Note: the PDK is modified. The flow below ran on ASAP7 with modified .lib files, in which the cells' delays, pin capacitances and power were randomly rescaled. The results are therefore not those of the original ASAP7. The other PDK files (.lef, .gds, wire RC) are unchanged.

--- config.mk ---
export PLATFORM = asap7
export DESIGN_NAME = iq_age_select
export DESIGN_NICKNAME = d
export VERILOG_FILES = /design/src/rtl/iq_age_select.sv
export SDC_FILE = /design/constraint.sdc
export NUM_CORES = 2
export LEC_CHECK = 0
export BUFFER_PORTS_ARGS = -buffer_cell BUFx2_ASAP7_75t_R
export CAP_MARGIN = 10
export CORE_MARGIN = 1
export CORE_UTILIZATION = 30
export CORNER = WC
export CTS_CLUSTER_SIZE = 8
export DETAILED_ROUTE_END_ITERATION = 6
export SLEW_MARGIN = 20
export SYNTH_ARGS = -nofsm -noshare
export SYNTH_HDL_FRONTEND = slang
export SYNTH_SLANG_ARGS = --single-unit
export WC_NLDM_LIB_FILES = /design/modified/asap7sc7p5t_AO_RVT_SS_nldm_211120.lib /design/modified/asap7sc7p5t_INVBUF_RVT_SS_nldm_220122.lib /design/modified/asap7sc7p5t_OA_RVT_SS_nldm_211120.lib /design/modified/asap7sc7p5t_SIMPLE_RVT_SS_nldm_211120.lib /design/modified/asap7sc7p5t_SEQ_RVT_SS_nldm_220123.lib
--- constraint.sdc ---
# times in ps, capacitances in fF
create_clock -name clk -period 12600 [get_ports clk]
set_clock_uncertainty 15 [all_clocks]
set_input_delay 2520 -clock clk [delete_from_list [all_inputs] [get_ports clk]]
set_output_delay 2520 -clock clk [all_outputs]
set_load 3 [all_outputs]
--- src/rtl/iq_age_select.sv ---
// Multi-port, age-ordered select for an issue queue.
// Each issue port grants the oldest entry that is valid, operand-ready and
// opcode-matched, provided its functional unit can accept.
// Ports are served in priority order, with port 0 highest.
// The block also keeps per-entry age bookkeeping across alloc, issue and flush.
//
// Ports:
//   clk, rst_n      clock, synchronous active-low reset
//   flush           clear every entry (overrides alloc/issue)
//   alloc_*         write one entry (valid/addr/op)
//   req             per-entry operands-ready
//   port_op         opcode class served by each port (slice p)
//   port_ready      per-port functional-unit accept
//   grant[_addr]    registered per-port issue strobe and entry index
//   entry_valid     occupied entries
//   count/full/empty occupancy
//   alloc_err       registered pulse when an alloc hits an occupied entry
module iq_age_select #(
    parameter int unsigned DEPTH        = 16,
    parameter int unsigned ADDR_WIDTH   = 4,
    parameter int unsigned OPCODE_WIDTH = 7,
    parameter int unsigned ISSUE_WIDTH  = 2
) (
    input  logic                                clk,
    input  logic                                rst_n,
    input  logic                                flush,
    input  logic                                alloc_valid,
    input  logic [ADDR_WIDTH-1:0]               alloc_addr,
    input  logic [OPCODE_WIDTH-1:0]             alloc_op,
    input  logic [DEPTH-1:0]                    req,
    input  logic [ISSUE_WIDTH*OPCODE_WIDTH-1:0] port_op,
    input  logic [ISSUE_WIDTH-1:0]              port_ready,
    output logic [ISSUE_WIDTH-1:0]              grant,
    output logic [ISSUE_WIDTH*ADDR_WIDTH-1:0]   grant_addr,
    output logic [DEPTH-1:0]                    entry_valid,
    output logic [ADDR_WIDTH:0]                 count,
    output logic                                full,
    output logic                                empty,
    output logic                                alloc_err
);

    localparam int unsigned CNT_WIDTH = ADDR_WIDTH + 1;

    logic [DEPTH-1:0]        valid_q;
    logic [OPCODE_WIDTH-1:0] op_q  [DEPTH];
    logic [ADDR_WIDTH-1:0]   age_q [DEPTH];
    logic [CNT_WIDTH-1:0]    count_q;

    logic [ISSUE_WIDTH-1:0]  pick_c;
    logic [ADDR_WIDTH-1:0]   pick_idx_c [ISSUE_WIDTH];
    logic [ADDR_WIDTH-1:0]   best_age_c;
    logic [DEPTH-1:0]        issued_c;
    logic [CNT_WIDTH-1:0]    n_issued_c;
    logic [CNT_WIDTH-1:0]    count_kept_c;
    logic [CNT_WIDTH-1:0]    count_next_c;
    logic [ADDR_WIDTH-1:0]   age_next_c [DEPTH];
    logic                    alloc_ok_c;

    // Priority chain of oldest-first pickers; issued_c masks earlier ports' picks.
    always_comb begin
        issued_c   = '0;
        pick_c     = '0;
        best_age_c = '0;
        for (int p = 0; p < ISSUE_WIDTH; p++) begin
            pick_idx_c[p] = '0;
            best_age_c    = '0;
            for (int i = 0; i < DEPTH; i++) begin
                if (valid_q[i] && req[i] && !issued_c[i] && port_ready[p] &&
                    (op_q[i] == port_op[p*OPCODE_WIDTH +: OPCODE_WIDTH]) &&
                    (!pick_c[p] || (age_q[i] < best_age_c))) begin
                    pick_c[p]     = 1'b1;
                    pick_idx_c[p] = ADDR_WIDTH'(i);
                    best_age_c    = age_q[i];
                end
            end
            if (pick_c[p]) begin
                issued_c[pick_idx_c[p]] = 1'b1;
            end
        end
    end

    // Age compaction: each survivor drops by the number of older entries issued.
    always_comb begin
        n_issued_c = '0;
        for (int i = 0; i < DEPTH; i++) begin
            if (issued_c[i]) begin
                n_issued_c = n_issued_c + CNT_WIDTH'(1);
            end
        end
        for (int i = 0; i < DEPTH; i++) begin
            age_next_c[i] = '0;
            if (valid_q[i] && !issued_c[i]) begin
                age_next_c[i] = age_q[i];
                for (int j = 0; j < DEPTH; j++) begin
                    if (issued_c[j] && (age_q[j] < age_q[i])) begin
                        age_next_c[i] = age_next_c[i] - ADDR_WIDTH'(1);
                    end
                end
            end
        end
    end

    // An entry being issued this cycle is still valid here, so allocating into it is rejected.
    assign alloc_ok_c   = alloc_valid && !valid_q[alloc_addr];
    assign count_kept_c = count_q - n_issued_c;
    assign count_next_c = count_kept_c + CNT_WIDTH'(alloc_ok_c);

    // Entry state, occupancy and registered grant/error outputs.
    always_ff @(posedge clk) begin
        if (!rst_n) begin
            valid_q    <= '0;
            count_q    <= '0;
            grant      <= '0;
            grant_addr <= '0;
            alloc_err  <= 1'b0;
            full       <= 1'b0;
            empty      <= 1'b1;
            for (int i = 0; i < DEPTH; i++) begin
                op_q[i]  <= '0;
                age_q[i] <= '0;
            end
        end else if (flush) begin
            valid_q    <= '0;
            count_q    <= '0;
            grant      <= '0;
            grant_addr <= '0;
            alloc_err  <= 1'b0;
            full       <= 1'b0;
            empty      <= 1'b1;
            for (int i = 0; i < DEPTH; i++) begin
                age_q[i] <= '0;
            end
        end else begin
            for (int i = 0; i < DEPTH; i++) begin
                age_q[i] <= age_next_c[i];
                if (issued_c[i]) begin
                    valid_q[i] <= 1'b0;
                end
            end
            // New entry becomes the youngest after this cycle's compaction.
            if (alloc_ok_c) begin
                valid_q[alloc_addr] <= 1'b1;
                op_q[alloc_addr]    <= alloc_op;
                age_q[alloc_addr]   <= ADDR_WIDTH'(count_kept_c);
            end
            count_q   <= count_next_c;
            full      <= (count_next_c == CNT_WIDTH'(DEPTH));
            empty     <= (count_next_c == '0);
            alloc_err <= alloc_valid && !alloc_ok_c;
            for (int p = 0; p < ISSUE_WIDTH; p++) begin
                grant[p]                                <= pick_c[p];
                grant_addr[p*ADDR_WIDTH +: ADDR_WIDTH]  <= pick_c[p] ? pick_idx_c[p] : '0;
            end
        end
    end

    assign entry_valid = valid_q;
    assign count       = count_q;

endmodule
--- asap7_excerpts/config.mk ---
# From asap7/config.mk (excerpt)
# The design's config.mk overrides what is set with ?=.
export DONT_USE_CELLS          = *x1p*_ASAP7* *xp*_ASAP7*
export DONT_USE_CELLS          += SDF* ICG*
export MIN_ROUTING_LAYER       ?= M2
export MIN_CLK_ROUTING_LAYER   ?= M4
export MAX_ROUTING_LAYER       ?= M7
--- asap7_excerpts/tech.lef ---
# From asap7/lef/asap7_tech_1x_201209.lef (excerpt)
LAYER M2
  TYPE ROUTING ;
  DIRECTION HORIZONTAL ;
  WIDTH 0.018 ;
  PITCH 0.045 0.036 ;
END M2
LAYER M3
  TYPE ROUTING ;
  DIRECTION VERTICAL ;
  PITCH 0.036 ;
  WIDTH 0.018 ;
END M3
LAYER M4
  TYPE ROUTING ;
  DIRECTION HORIZONTAL ;
  PITCH 0.048 ;
  WIDTH 0.024 ;
END M4
LAYER M5
  TYPE ROUTING ;
  DIRECTION VERTICAL ;
  PITCH 0.048 ;
  WIDTH 0.024 ;
END M5
LAYER M6
  TYPE ROUTING ;
  DIRECTION HORIZONTAL ;
  PITCH 0.064 ;
  WIDTH 0.032 ;
END M6
LAYER M7
  TYPE ROUTING ;
  DIRECTION VERTICAL ;
  PITCH 0.064 ;
  WIDTH 0.032 ;
  TYPE ROUTING ;
  DIRECTION VERTICAL ;
END M7
# From asap7/lef/asap7sc7p5t_28_R_1x_220121a.lef (excerpt)
SITE asap7sc7p5t
  CLASS CORE ;
  SIZE 0.054 BY 0.270 ;
END asap7sc7p5t
--- asap7_excerpts/setRC.tcl ---
# From asap7/setRC.tcl (excerpt)
# kohm/um and fF/um, for estimates until the routed wires are extracted.
set_layer_rc -layer M2 -resistance 4.62311E-02 -capacitance 1.84542E-01
set_layer_rc -layer M3 -resistance 3.63251E-02 -capacitance 1.53955E-01
set_layer_rc -layer M4 -resistance 2.03083E-02 -capacitance 1.89434E-01
set_layer_rc -layer M5 -resistance 1.93005E-02 -capacitance 1.71593E-01
set_layer_rc -layer M6 -resistance 1.18619E-02 -capacitance 1.76146E-01
set_layer_rc -layer M7 -resistance 1.25311E-02 -capacitance 1.47030E-01
set_wire_rc -signal -resistance 3.23151E-02 -capacitance 1.73323E-01
set_wire_rc -clock -resistance 5.13971E-02 -capacitance 1.44549E-01
--- asap7_excerpts/modified/cells.lib ---
/* modified .lib (not the original values) */
/* An excerpt, not the whole library; the values are the modified ones that the flow read. Cells:
   for some kinds of gate, the type with the most total area after synthesis. Some cells of the
   worst setup path after layout are included. Delay tables are given for some arcs of that path,
   cut to the rows and columns near its slews and loads. Where several tables fit an arc's edges,
   the slowest sets its delay; tables that set no delay on this path are left out. Further tables
   are examples, with their first few index points only. All files have the units and conditions of
   the first. Other cells, attributes and tables are omitted. */
/* /design/modified/asap7sc7p5t_AO_RVT_SS_nldm_211120.lib (modified) */
library (asap7sc7p5t_AO_RVT_SS_nldm_211120) {
  delay_model : table_lookup;
  capacitive_load_unit (1,ff);
  leakage_power_unit : "1pW";
  time_unit : "1ps";
  voltage_unit : "1V";
  input_threshold_pct_fall : 50;
  input_threshold_pct_rise : 50;
  nom_voltage : 0.63;
  output_threshold_pct_fall : 50;
  output_threshold_pct_rise : 50;
  slew_lower_threshold_pct_fall : 10;
  slew_lower_threshold_pct_rise : 10;
  slew_upper_threshold_pct_fall : 90;
  slew_upper_threshold_pct_rise : 90;
  lu_table_template (delay_template_7x7_x1) {
    variable_1 : input_net_transition;
    variable_2 : total_output_net_capacitance;
  }
  cell (AO21x1_ASAP7_75t_R) {
    area : 0.08748;
    leakage_power () {
      value : 925.431;
    }
    pin (Y) {
      direction : output;
      function : "(A1 * A2) + (B)";
      timing () {
        related_pin : "B";
        timing_sense : positive_unate;
        timing_type : combinational;
        when : "(!A1 * A2)";
        cell_rise (delay_template_7x7_x1) {
          index_1 ("20, 40");
          index_2 ("1.44, 2.88, 5.76");
          values ( \
            "34.4158, 45.2975, 66.5927", \
            "41.0204, 51.9144, 73.2733" \
          );
        }
      }
    }
    pin (A1) {
      direction : input;
      capacitance : 0.771759;
    }
    pin (A2) {
      direction : input;
      capacitance : 0.792378;
    }
    pin (B) {
      direction : input;
      capacitance : 0.793711;
    }
  }
}
/* /design/modified/asap7sc7p5t_INVBUF_RVT_SS_nldm_220122.lib (modified) */
library (asap7sc7p5t_INVBUF_RVT_SS_nldm_211120) {
  lu_table_template (delay_template_7x7_x1) {
    variable_1 : input_net_transition;
    variable_2 : total_output_net_capacitance;
  }
  cell (BUFx2_ASAP7_75t_R) {
    area : 0.0729;
    leakage_power () {
      value : 1244.69;
    }
    pin (Y) {
      direction : output;
      function : "A";
    }
    pin (A) {
      direction : input;
      capacitance : 0.582475;
    }
  }
  cell (BUFx6f_ASAP7_75t_R) {
    area : 0.1458;
    pin (Y) {
      direction : output;
      function : "A";
      timing () {
        related_pin : "A";
        timing_sense : positive_unate;
        timing_type : combinational;
        cell_rise (delay_template_7x7_x1) {
          index_1 ("10, 20, 40");
          index_2 ("5.76, 11.52, 23.04");
          values ( \
            "24.1847, 30.3159, 42.0284", \
            "27.4588, 33.5893, 45.2761", \
            "33.4987, 39.7175, 51.3961" \
          );
        }
      }
    }
    pin (A) {
      direction : input;
      capacitance : 1.28713;
    }
  }
  cell (INVx1_ASAP7_75t_R) {
    area : 0.04374;
    leakage_power () {
      value : 254.577;
    }
    pin (Y) {
      direction : output;
      function : "!A";
      timing () {
        related_pin : "A";
        timing_sense : negative_unate;
        timing_type : combinational;
        cell_rise (delay_template_7x7_x1) {
          index_1 ("5, 10, 20");
          index_2 ("0.72, 1.44, 2.88");
          values ( \
            "9.83667, 14.4771, 23.6399", \
            "11.5884, 16.2608, 25.4342", \
            "15.0579, 19.8285, 29.0224" \
          );
        }
      }
    }
    pin (A) {
      direction : input;
      capacitance : 0.613492;
    }
  }
}
/* /design/modified/asap7sc7p5t_OA_RVT_SS_nldm_211120.lib (modified) */
library (asap7sc7p5t_OA_RVT_SS_nldm_211120) {
  lu_table_template (delay_template_7x7_x1) {
    variable_1 : input_net_transition;
    variable_2 : total_output_net_capacitance;
  }
  cell (OA211x2_ASAP7_75t_R) {
    area : 0.11664;
    pin (Y) {
      direction : output;
      function : "(A1 * B * C) + (A2 * B * C)";
      timing () {
        related_pin : "A2";
        timing_sense : positive_unate;
        timing_type : combinational;
        cell_fall (delay_template_7x7_x1) {
          index_1 ("20, 40, 80");
          index_2 ("1.44, 2.88");
          values ( \
            "84.9735, 94.8575", \
            "94.3645, 104.248", \
            "114.283, 124.141" \
          );
        }
      }
    }
    pin (A1) {
      direction : input;
      capacitance : 0.493245;
    }
    pin (A2) {
      direction : input;
      capacitance : 0.524729;
    }
    pin (B) {
      direction : input;
      capacitance : 0.397787;
    }
    pin (C) {
      direction : input;
      capacitance : 0.40892;
    }
  }
  cell (OA21x2_ASAP7_75t_R) {
    area : 0.10206;
    leakage_power () {
      value : 1771.93;
    }
    pin (Y) {
      direction : output;
      function : "(A1 * B) + (A2 * B)";
    }
    pin (A1) {
      direction : input;
      capacitance : 0.559175;
    }
    pin (A2) {
      direction : input;
      capacitance : 0.591787;
    }
    pin (B) {
      direction : input;
      capacitance : 0.579453;
    }
  }
}
/* /design/modified/asap7sc7p5t_SIMPLE_RVT_SS_nldm_211120.lib (modified) */
library (asap7sc7p5t_SIMPLE_RVT_SS_nldm_211120) {
  lu_table_template (delay_template_7x7_x1) {
    variable_1 : input_net_transition;
    variable_2 : total_output_net_capacitance;
  }
  power_lut_template (power_template_7x7_x1) {
    variable_1 : input_transition_time;
    variable_2 : total_output_net_capacitance;
  }
  cell (AND2x2_ASAP7_75t_R) {
    area : 0.08748;
    leakage_power () {
      value : 1761.6;
    }
    pin (Y) {
      direction : output;
      function : "(A * B)";
      timing () {
        related_pin : "B";
        timing_sense : positive_unate;
        timing_type : combinational;
        cell_rise (delay_template_7x7_x1) {
          index_1 ("40, 80, 160, 320");
          index_2 ("1.44, 2.88");
          values ( \
            "37.1968, 42.558", \
            "45.9502, 51.4697", \
            "57.9844, 63.727", \
            "73.4986, 79.8835" \
          );
        }
      }
    }
    pin (A) {
      direction : input;
      capacitance : 0.55042;
    }
    pin (B) {
      direction : input;
      capacitance : 0.603177;
    }
  }
  cell (FAx1_ASAP7_75t_R) {
    area : 0.20412;
    pin (CON) {
      direction : output;
      function : "(!A * !B) + (!A * !CI) + (!B * !CI)";
      timing () {
        related_pin : "CI";
        timing_sense : negative_unate;
        timing_type : combinational;
        when : "(A * !B)";
        cell_fall (delay_template_7x7_x1) {
          index_1 ("20, 40, 80");
          index_2 ("0.72, 1.44");
          values ( \
            "36.3267, 45.7954", \
            "46.2527, 55.8574", \
            "61.1533, 73.6723" \
          );
        }
      }
    }
    pin (SN) {
      direction : output;
      function : "(A * B * !CI) + (A * !B * CI) + (!A * B * CI) + (!A * !B * !CI)";
    }
    pin (A) {
      direction : input;
      capacitance : 1.69823;
    }
    pin (B) {
      direction : input;
      capacitance : 1.85817;
    }
    pin (CI) {
      direction : input;
      capacitance : 1.41006;
    }
  }
  cell (MAJx2_ASAP7_75t_R) {
    area : 0.13122;
    leakage_power () {
      value : 1318.42;
    }
    pin (Y) {
      direction : output;
      function : "(A * B) + (A * C) + (B * C)";
      internal_power () {
        related_pin : "C";
        when : "(!A * B)";
        rise_power (power_template_7x7_x1) {
          index_1 ("5, 10, 20");
          index_2 ("1.44, 2.88");
          values ( \
            "0.0789516, 0.0823327", \
            "0.0773258, 0.0804744", \
            "0.0753653, 0.0786686" \
          );
        }
      }
    }
    pin (A) {
      direction : input;
      capacitance : 0.561439;
    }
    pin (B) {
      direction : input;
      capacitance : 1.05669;
    }
    pin (C) {
      direction : input;
      capacitance : 0.891447;
    }
  }
  cell (NAND2x1_ASAP7_75t_R) {
    area : 0.08748;
    leakage_power () {
      value : 438.557;
    }
    pin (Y) {
      direction : output;
      function : "(!A) + (!B)";
    }
    pin (A) {
      direction : input;
      capacitance : 1.27636;
    }
    pin (B) {
      direction : input;
      capacitance : 1.27573;
    }
  }
  cell (NAND2x2_ASAP7_75t_R) {
    area : 0.1458;
    pin (Y) {
      direction : output;
      function : "(!A) + (!B)";
      timing () {
        related_pin : "B";
        timing_sense : negative_unate;
        timing_type : combinational;
        cell_fall (delay_template_7x7_x1) {
          index_1 ("10, 20, 40");
          index_2 ("2.88, 5.76");
          values ( \
            "15.0712, 21.8552", \
            "18.5486, 25.3355", \
            "24.2333, 32.5881" \
          );
        }
      }
    }
    pin (A) {
      direction : input;
      capacitance : 2.47188;
    }
    pin (B) {
      direction : input;
      capacitance : 2.63711;
    }
  }
  cell (NOR2x1_ASAP7_75t_R) {
    area : 0.08748;
    leakage_power () {
      value : 852.094;
    }
    pin (Y) {
      direction : output;
      function : "(!A * !B)";
      timing () {
        related_pin : "A";
        timing_sense : negative_unate;
        timing_type : combinational;
        cell_rise (delay_template_7x7_x1) {
          index_1 ("5, 10, 20");
          index_2 ("0.72, 1.44, 2.88");
          values ( \
            "14.9208, 19.8964, 29.739", \
            "16.6672, 21.6797, 31.5628", \
            "19.6904, 24.7403, 34.6835" \
          );
        }
      }
    }
    pin (A) {
      direction : input;
      capacitance : 1.3915;
    }
    pin (B) {
      direction : input;
      capacitance : 1.41437;
    }
  }
  cell (OR3x1_ASAP7_75t_R) {
    area : 0.08748;
    leakage_power () {
      value : 793.148;
    }
    pin (Y) {
      direction : output;
      function : "(A) + (B) + (C)";
    }
    pin (A) {
      direction : input;
      capacitance : 0.637048;
    }
    pin (B) {
      direction : input;
      capacitance : 0.592647;
    }
    pin (C) {
      direction : input;
      capacitance : 0.593252;
    }
  }
  cell (OR4x2_ASAP7_75t_R) {
    area : 0.11664;
    pin (Y) {
      direction : output;
      function : "(A) + (B) + (C) + (D)";
      timing () {
        related_pin : "C";
        timing_sense : positive_unate;
        timing_type : combinational;
        cell_fall (delay_template_7x7_x1) {
          index_1 ("20, 40, 80");
          index_2 ("5.76, 11.52");
          values ( \
            "124.082, 148.9", \
            "128.713, 153.551", \
            "137.931, 162.846" \
          );
        }
      }
    }
    pin (A) {
      direction : input;
      capacitance : 0.64079;
    }
    pin (B) {
      direction : input;
      capacitance : 0.589011;
    }
    pin (C) {
      direction : input;
      capacitance : 0.586259;
    }
    pin (D) {
      direction : input;
      capacitance : 0.607011;
    }
  }
  cell (XNOR2x2_ASAP7_75t_R) {
    area : 0.16038;
    leakage_power () {
      value : 2066.37;
    }
    pin (Y) {
      direction : output;
      function : "(A * B) + (!A * !B)";
      timing () {
        related_pin : "B";
        timing_sense : negative_unate;
        timing_type : combinational;
        when : "!A";
        cell_fall (delay_template_7x7_x1) {
          index_1 ("20, 40");
          index_2 ("1.44, 2.88");
          values ( \
            "81.1297, 89.2468", \
            "88.9798, 97.1103" \
          );
        }
      }
      internal_power () {
        related_pin : "B";
        when : "!A";
        rise_power (power_template_7x7_x1) {
          index_1 ("5, 10, 20");
          index_2 ("1.44, 2.88");
          values ( \
            "0.27327, 0.277169", \
            "0.27077, 0.274586", \
            "0.268303, 0.272142" \
          );
        }
      }
    }
    pin (A) {
      direction : input;
      capacitance : 1.33524;
    }
    pin (B) {
      direction : input;
      capacitance : 1.27101;
    }
  }
}
/* /design/modified/asap7sc7p5t_SEQ_RVT_SS_nldm_220123.lib (modified) */
library (asap7sc7p5t_SEQ_RVT_SS_nldm_220123) {
  lu_table_template (delay_template_7x7) {
    variable_1 : input_net_transition;
    variable_2 : total_output_net_capacitance;
  }
  power_lut_template (passive_power_template_7x1) {
    variable_1 : input_transition_time;
  }
  cell (DFFHQNx1_ASAP7_75t_R) {
    area : 0.2916;
    leakage_power () {
      value : 2298.22;
    }
    pin (QN) {
      direction : output;
      function : "IQN";
      timing () {
        related_pin : "CLK";
        timing_sense : non_unate;
        timing_type : rising_edge;
        cell_rise (delay_template_7x7) {
          index_1 ("5, 10");
          index_2 ("0.72, 1.44, 2.88");
          values ( \
            "59.2484, 65.8198, 76.5802", \
            "60.8024, 67.3694, 78.1349" \
          );
        }
      }
    }
    pin (CLK) {
      direction : input;
      capacitance : 0.460037;
      internal_power () {
        when : "(!D * !QN)";
        fall_power (passive_power_template_7x1) {
          index_1 ("5, 10");
          values ( \
            "0.469354, 0.467167" \
          );
        }
      }
    }
    pin (D) {
      direction : input;
      capacitance : 0.540468;
    }
    ff (IQN,IQNN) {
      clocked_on : "CLK";
      next_state : "!D";
    }
  }
}
The following results are with the modified .lib, not the original.
# After elaboration in Yosys (flattened, before gate mapping)
# Memories as Yosys holds them, arrays and structs flattened.
# Index checks and enable logic that the tools add are counted.
# totals
ff_bits	34
latchBits	0
ramBits	176
mem_bits_ro	0
input_bits	47
elab_cells	1872
mem_count	2
# memory_table
name	words	word_bits	rd	rd_clocked_by_memory_dff	wr	line	rtl
op_q	16	7	16	0	16	45	logic [OPCODE_WIDTH-1:0] op_q [DEPTH];
age_q	16	4	16	0	17	46	logic [ADDR_WIDTH-1:0] age_q [DEPTH];
# classes
addsub	273
n_mul	0
div	0
order_cmp	292
eq_ne	33
shift	0
mux	725
bitwise_logic	37
n_reduce_logical	502
# op_table
op	n
two-way mux 4 bit	597
less-than comparator 4 bit	286
subtractor 4 x 1 -> 4 bit, second input constant	256
logical AND 1 bit	403
equality test 7 bit	32
two-way mux 1 bit	99
adder 5 x 1 -> 5 bit, second input constant	15
two-way mux 5 bit	15
zero test 1 bit	64
two-way mux 16 bit	3
OR 1 bit	32
OR 16 bit	2
logical OR 1 bit	30
less-than comparator 4 x 5 -> 1 bit, second input constant	3
demux 1 bit (select 4 bit)	3
>= comparator 4 x 1 -> 1 bit, second input constant	3
two-way mux 3 bit	4
two-way mux 7 bit	1
OR reduction 7 bit	1
OR reduction 3 bit	2
adder 5 x 1 -> 5 bit	1
equality test 5 bit, second input constant	1
zero test 5 bit	1
subtractor 5 bit	1
4 further kinds	7

# Depth between registers and ports, before layout
# logic_depth
word_depth	189
mapped_depth	148
mapped_depth_nobuf	127

# Worst setup path before layout
# Ideal clock, no wire load.
# synth_path
kind	in2reg
startpoint	input port_op[6]
endpoint	memory age_q[0][3]
setup_ps	25.8
t_arrival_ps	12731.7
t_required_ps	12559.2
path_slack_ps	-172.5
path_stages	138
path_buffers	16
path_cell_list	BUFx4f > XNOR2x1 > OR4x1 > OR5x1 > BUFx6f > OA211x2 > OA21x2 > OR4x1 > OA31x2 > BUFx6f > AO21x1 > OA21x2 > BUFx3 > AO221x1 > OA211x2 > OA21x2 > AO221x1 > OA31x2 > (+102 left out) > XNOR2x2 > FAx1 > FAx1 > XOR2x2 > XOR2x2 > XNOR2x2 > XNOR2x2 > INVx1 > FAx1 > INVx1 > FAx1 > INVx1 > XNOR2x2 > OR3x1 > NOR2x1 > XNOR2x2 > XOR2x2 > AO22x1
# synth_rtl
item	line	rtl
start: declaration	31	input logic [ISSUE_WIDTH*OPCODE_WIDTH-1:0] port_op,
end: declaration	46	

# Cells and area after synthesis, for the excerpt's cell types
# synth_cells_by_type
cell_type	n	total_area_um2
MAJx2	587	77.026
XNOR2x2	467	74.897
DFFHQNx1	210	61.236
AO21x1	470	41.116
AND2x2	454	39.716
BUFx2	430	31.347
NAND2x1	332	29.043
OA21x2	215	21.943
INVx1	476	20.820
OA211x2	135	15.746
OR3x1	174	15.222
NOR2x1	141	12.335
FAx1	43	8.777
BUFx6f	13	1.895
NAND2x2	4	0.583
types not in the excerpt (39)	1707	220.216
all cells	5858	671.919

# Cell delays on the worst setup path of the routed design
# With extracted wires. A load is pins plus wire; the timer also models wire resistance, so a delay can differ from the table's value at that load.
# layout_path_start
kind	in2reg
port_arrival_ps	2520.0
# layout_arcs
cell_type	pins	edge_in_out	wire_delay_in_ps	input_slew_ps	fanout	output_load_fF	arc_delay_ps	t_out_ps
BUFx2	A to Y	rise to rise	0.1	0.3	3	3.74	28.1	2548.2
XNOR2x2	A to Y	rise to fall	0.6	30.7	2	1.63	86.9	2635.6
OR4x1	D to Y	fall to fall	0.2	29.4	1	1.07	87.4	2723.3
OR4x2	C to Y	fall to fall	0.2	35.8	5	6.64	130.6	2854.0
OA211x2	A2 to Y	fall to fall	2.2	78.1	3	1.99	117.1	2973.3
OR3x1	A to Y	fall to fall	0.1	46.8	3	3.01	89.3	3062.6
NAND2x1	B to Y	fall to rise	0.2	58.8	2	1.82	39.2	3102.0
OA31x2	A1 to Y	rise to rise	0.2	49.7	1	1.36	87.0	3189.3
BUFx6f	A to Y	rise to rise	0.1	33.7	11	13.12	38.9	3228.2
NAND2x2	B to Y	rise to fall	1.0	35.8	5	4.45	27.3	3256.6
OA21x2	A2 to Y	fall to fall	0.2	64.6	3	2.81	93.8	3350.6
AO221x1	B2 to Y	fall to fall	0.3	45.9	2	1.34	66.0	3416.8
(+119 left out)	-	-	-	-	-	-	-	-
XNOR2x2	A to Y	rise to fall	0.3	47.9	1	1.19	91.2	11763.5
XNOR2x2	B to Y	fall to rise	0.1	26.9	2	1.74	72.2	11835.8
AO21x1	B to Y	rise to rise	0.1	31.5	5	4.67	62.1	11898.0
AND2x2	B to Y	rise to rise	0.4	87.7	2	2.41	50.7	11949.1
XNOR2x2	A to Y	rise to fall	0.3	26.1	3	4.13	97.4	12046.8
XNOR2x2	A to Y	fall to rise	0.5	48.2	1	0.80	73.8	12121.1
AND4x1	D to Y	rise to rise	0.1	23.0	1	1.45	50.8	12172.0
FAx1	CI to CON	rise to fall	0.1	35.3	1	1.41	53.1	12225.2
XOR2x2	A to Y	fall to rise	0.1	68.5	1	1.36	93.8	12319.1
XNOR2x2	B to Y	rise to fall	0.1	30.3	1	1.55	85.7	12404.9
XNOR2x2	A to Y	fall to rise	0.2	28.0	1	0.81	68.0	12473.0
AO22x1	B1 to Y	rise to rise	0.0	22.1	1	0.62	38.0	12511.1
# layout_path_end
t_arrival_ps	12511.2
t_required_ps	12674.3
path_slack_ps	163.2

The following results are with the modified .lib, not the original.
==> impl_metrics.csv <==
group,metric,value,unit
setup_path,peak_per_stage_delay_on_the_critical_path,132,ps
setup_path,crit_arrival,12511,ps
die,die_h,49.3,um
timing,max_freq,80.4,MHz
placed_design,post-place-ws,-602,ps
global_routing,grt_remaining_overflow,0,
setup_path,critical_path.startpoint_type,"input pin",
final_layout,layout.cells.most_common_list,"MAJx2_ASAP7_75t_R, AO21x1_ASAP7_75t_R, XNOR2x2_ASAP7_75t_R, AND2x2_ASAP7_75t_R, INVx1_ASAP7_75t_R",
yosys,netlist.area_leader.share,11.5,%
setup_path,worstPathRequired,12674,ps
min_path,timing.hold.worst.class,"reg2reg",
placed_design,place.port_buffers,80,
yosys,synth_comb_area_leader,"compound AO/OA/AOI/OAI gates",
final_layout,layout-drive-gt1-share,51.0,%
timing,timing.slew.headroom,19.7,%
pwr,p_total,0.0000557,W
yosys,yosysUniqueCellTypes,54,
drt,routed_wl,23.9,mm
run_status,outcome,"completed",
setup_path,cpMostUsedCell,"OA211x2_ASAP7_75t_R",
drt,m3_wirelength,11.3,mm
final_layout,regArea,61.8,sq um
placed_design,place.gp.congestion,0.646,
yosys,yosys.area.top_type,"MAJx2_ASAP7_75t_R",
final_layout,area_taken_by_multi_input_logic_gates,556,sq um
yosys,cell_types_occupying_the_most_area_after_synthesis,"MAJx2_ASAP7_75t_R, XNOR2x2_ASAP7_75t_R, DFFHQNx1_ASAP7_75t_R, XOR2x2_ASAP7_75t_R, AO21x1_ASAP7_75t_R",
clock_network,clk_pin_slew_worst_paths,16,ps
die,die-area,0.00243,sq mm
timing,final-hold-violation-count,0,
setup_path,endpoint_kind_of_the_worst_setup_timing_path,"register",
drt,wl_per_cell,3.81,um
clock_network,htree_num_levels,1,
drt,routed_via_density,9.40,
setup_path,critical_path_class,"in2reg",
flow_run,cap_viol_max_count,0,
clock_network,cts_tree,"built",
timing,worst_pin_slew,257,ps
global_routing,groute.usage.overall,11.1,%
setup_path,timing.critical_path.slowest_stage_cell,"FAx1_ASAP7_75t_R",
clock_network,clkSinkCount,210,
final_layout,fillers,10100,
timing,final-max-slew-violation-count,0,
clock_network,cts_root_buf,"BUFx16f_ASAP7_75t_R",
final_layout,layout.nets,5922,
pwr,power.density_cell_area,79.8,mW/mm^2
global_routing,grt_first_pass_wirelength,32.6,mm
clock_network,cts-buffers-inserted,30,
timing,timing.final.setup_violations,0,
yosys,synth_async_sr_flop_share,0,%
drt,drt-pass1-iter-count,5,
drt,route.detailed.drc,0,
yosys,synth_adder_area_share,12.8,%
final_layout,layout_overhead_on_the_synthesized_area,3.91,%
clock_network,clk_latency,119,ps
timing,worst_hold_slack,116,ps
placed_design,dpl.hpwl,17.4,mm
drt,num_vias,59100,
timing,setup_tns,0,ps
pwr,p_leak,7520,nW
die,floorplan.io_pins,81,
die,placeableCoreArea,0.00222,sq mm
yosys,seq_area_frac_synth,9.11,%
timing,rsz0062_at_grt,"false",
drt,drt_iter0_markers,1293,
yosys,postSynth.topFlopCell,"DFFHQNx1_ASAP7_75t_R",
drt,ant_nets,0,
die,start_util,30.3,%
setup_path,critical_path_fanouts_max,12,
yosys,post_synth_and_or_nand_nor_area_fraction,25.1,%
global_routing,grt_pass1_vias,49000,
timing,min_cycle_time_layout,12437,ps
timing,final.period_utilization,98.7,%
die,num_rows,174,
timing,worst_slack,163,ps
final_layout,antenna-diode-count,0,
yosys,synthesized_area_fraction_occupied_by_ao_oa_aoi_and_oai_cells,25.2,%
yosys,synth.cell_area,672,sq um
yosys,yosys_warnings,1,
yosys,fraction_of_synthesized_cell_area_in_xor_and_xnor_cells,19.7,%
global_routing,grt_max_degree,64,
drt,m4_length,3.63,mm
yosys,synth-seq-cells,210,
die,die_w,49.3,um
clock_network,cts_buffer_depth,3,
yosys,synth_nets,5948,
drt,total_routed_wire_length_on_the_m2_layer,7.97,mm
yosys,avgSynthCellArea,0.115,sq um
yosys,mapped_cells,5858,
final_layout,final_common_cell,"MAJx2_ASAP7_75t_R",
pwr,vdd.ir_drop.worst,0.0844,mV
sequential cells by signal, indices dropped and copies added, names as in the netlist:
register,count
entry_valid,16
empty,1
grant_addr,8
op_q,112
count,5
alloc_err,1
full,1
age_q,64
grant,2
kinds of logic after synthesis:
group | Yosys count
buffers and inverters | 932
DFF | 210
AOI/OAI and AO/OA | 1437
adders and majority gates | 630
xor gates and xnor gates | 822
and+or+nand+nor | 1827
area by class of cell:
cell class / count / area share (%)
Inverter: 479 / 3.08
Timing Repair Buffer: 395 / 4.47
Multi-Input combinational cell: 4716 / 79.6
Sequential cell: 210 / 8.85
Tap cell: 436 / 1.82
Clock buffer: 54 / 2.13
Clock inverter: 1 / 0.0146
what timing repair did:
| action | CTS | global route |
|---|---|---|
| resized for setup | 4 | 9 |
| endpoints found under the hold margin | 0 | 0 |
| setup buffers | 30 | 53 |
| setup endpoints to repair | 71 | 62 |
| hold buffers | 0 | 0 |
| cloned | 0 | 0 |
| pin swaps | 16 | 37 |
power by group:
| group | switching, W | internal (W) |
|---|---|---|
| Sequential | 0.0000000944 | 0.0000164 |
| Clock | 0.00000836 | 0.0000196 |
| Combinational | 0.00000236 | 0.00000137 |
path summary, 6_finish.rpt:
| path | startpoint | end | slack (ps) | cells after the start |
|---|---|---|---|---|
| max | port_op[4] | age_q[3][3] | 163 | 142 |
| min | op_q[5][5] | op_q[5][5] | 116 | 3 |
| max reg2reg | age_q[0][1] | age_q[3][3] | 2461 | 143 |
| min reg2reg | op_q[5][5] | op_q[5][5] | 116 | 3 |
cells in the mapped netlist (5+ instances only):
cell type,number
NAND2x1_ASAP7_75t_R,332
AO21x1_ASAP7_75t_R,470
NOR2x1_ASAP7_75t_R,141
OA22x2_ASAP7_75t_R,26
AOI221x1_ASAP7_75t_R,19
AND2x2_ASAP7_75t_R,454
OAI21x1_ASAP7_75t_R,63
MAJx2_ASAP7_75t_R,587
AOI22x1_ASAP7_75t_R,17
AOI21x1_ASAP7_75t_R,89
OA33x2_ASAP7_75t_R,5
NOR3x1_ASAP7_75t_R,24
FAx1_ASAP7_75t_R,43
BUFx3_ASAP7_75t_R,7
AND3x1_ASAP7_75t_R,328
XNOR2x2_ASAP7_75t_R,467
AO31x2_ASAP7_75t_R,21
OR2x2_ASAP7_75t_R,122
AND5x1_ASAP7_75t_R,49
OA211x2_ASAP7_75t_R,135
OA31x2_ASAP7_75t_R,17
OR5x1_ASAP7_75t_R,19
NAND3x1_ASAP7_75t_R,22
AND4x1_ASAP7_75t_R,100
AO221x1_ASAP7_75t_R,49
AO32x1_ASAP7_75t_R,48
XOR2x2_ASAP7_75t_R,338
AO211x2_ASAP7_75t_R,29
OAI22x1_ASAP7_75t_R,27
AOI211x1_ASAP7_75t_R,47
XNOR2x1_ASAP7_75t_R,17
BUFx6f_ASAP7_75t_R,13
OR3x1_ASAP7_75t_R,174
DFFHQNx1_ASAP7_75t_R,210
OA21x2_ASAP7_75t_R,215
AO21x2_ASAP7_75t_R,6
OR4x1_ASAP7_75t_R,51
AO22x1_ASAP7_75t_R,140
INVx1_ASAP7_75t_R,476
BUFx2_ASAP7_75t_R,430
per-layer routing:
metal	up-vias	global-route usage, %	part of all wire, %
M4	680	4.15	15
M2	32700	24.5	33
M3	5367	22.6	47
M5	33	2.94	4.2
M7	-	0.0679	0.067
M6	4	0.0201	0.15
M1	20300	-	-
critical path, delay by kind of cell:
| family | cells | cell delay (ps) |
|---|---|---|
| fa+ha+maj | 3 | 264 |
| buf+inv | 18 | 814 |
| xor+xnor | 14 | 1199 |
| compound gates | 72 | 5459 |
| simple gates | 35 | 2203 |
metrics by stage:
step                      utilization, %  cell area [sq um]  std cells
after floorplan                        -                673       5858
after global placement              30.4                674       6135
after detailed placement            30.4                675       6141
after CTS                           31.2                692       6226
after global routing                31.5                698       6291
final                               31.5                698       6291
Note: power is estimated with default switching activity, not from simulation.
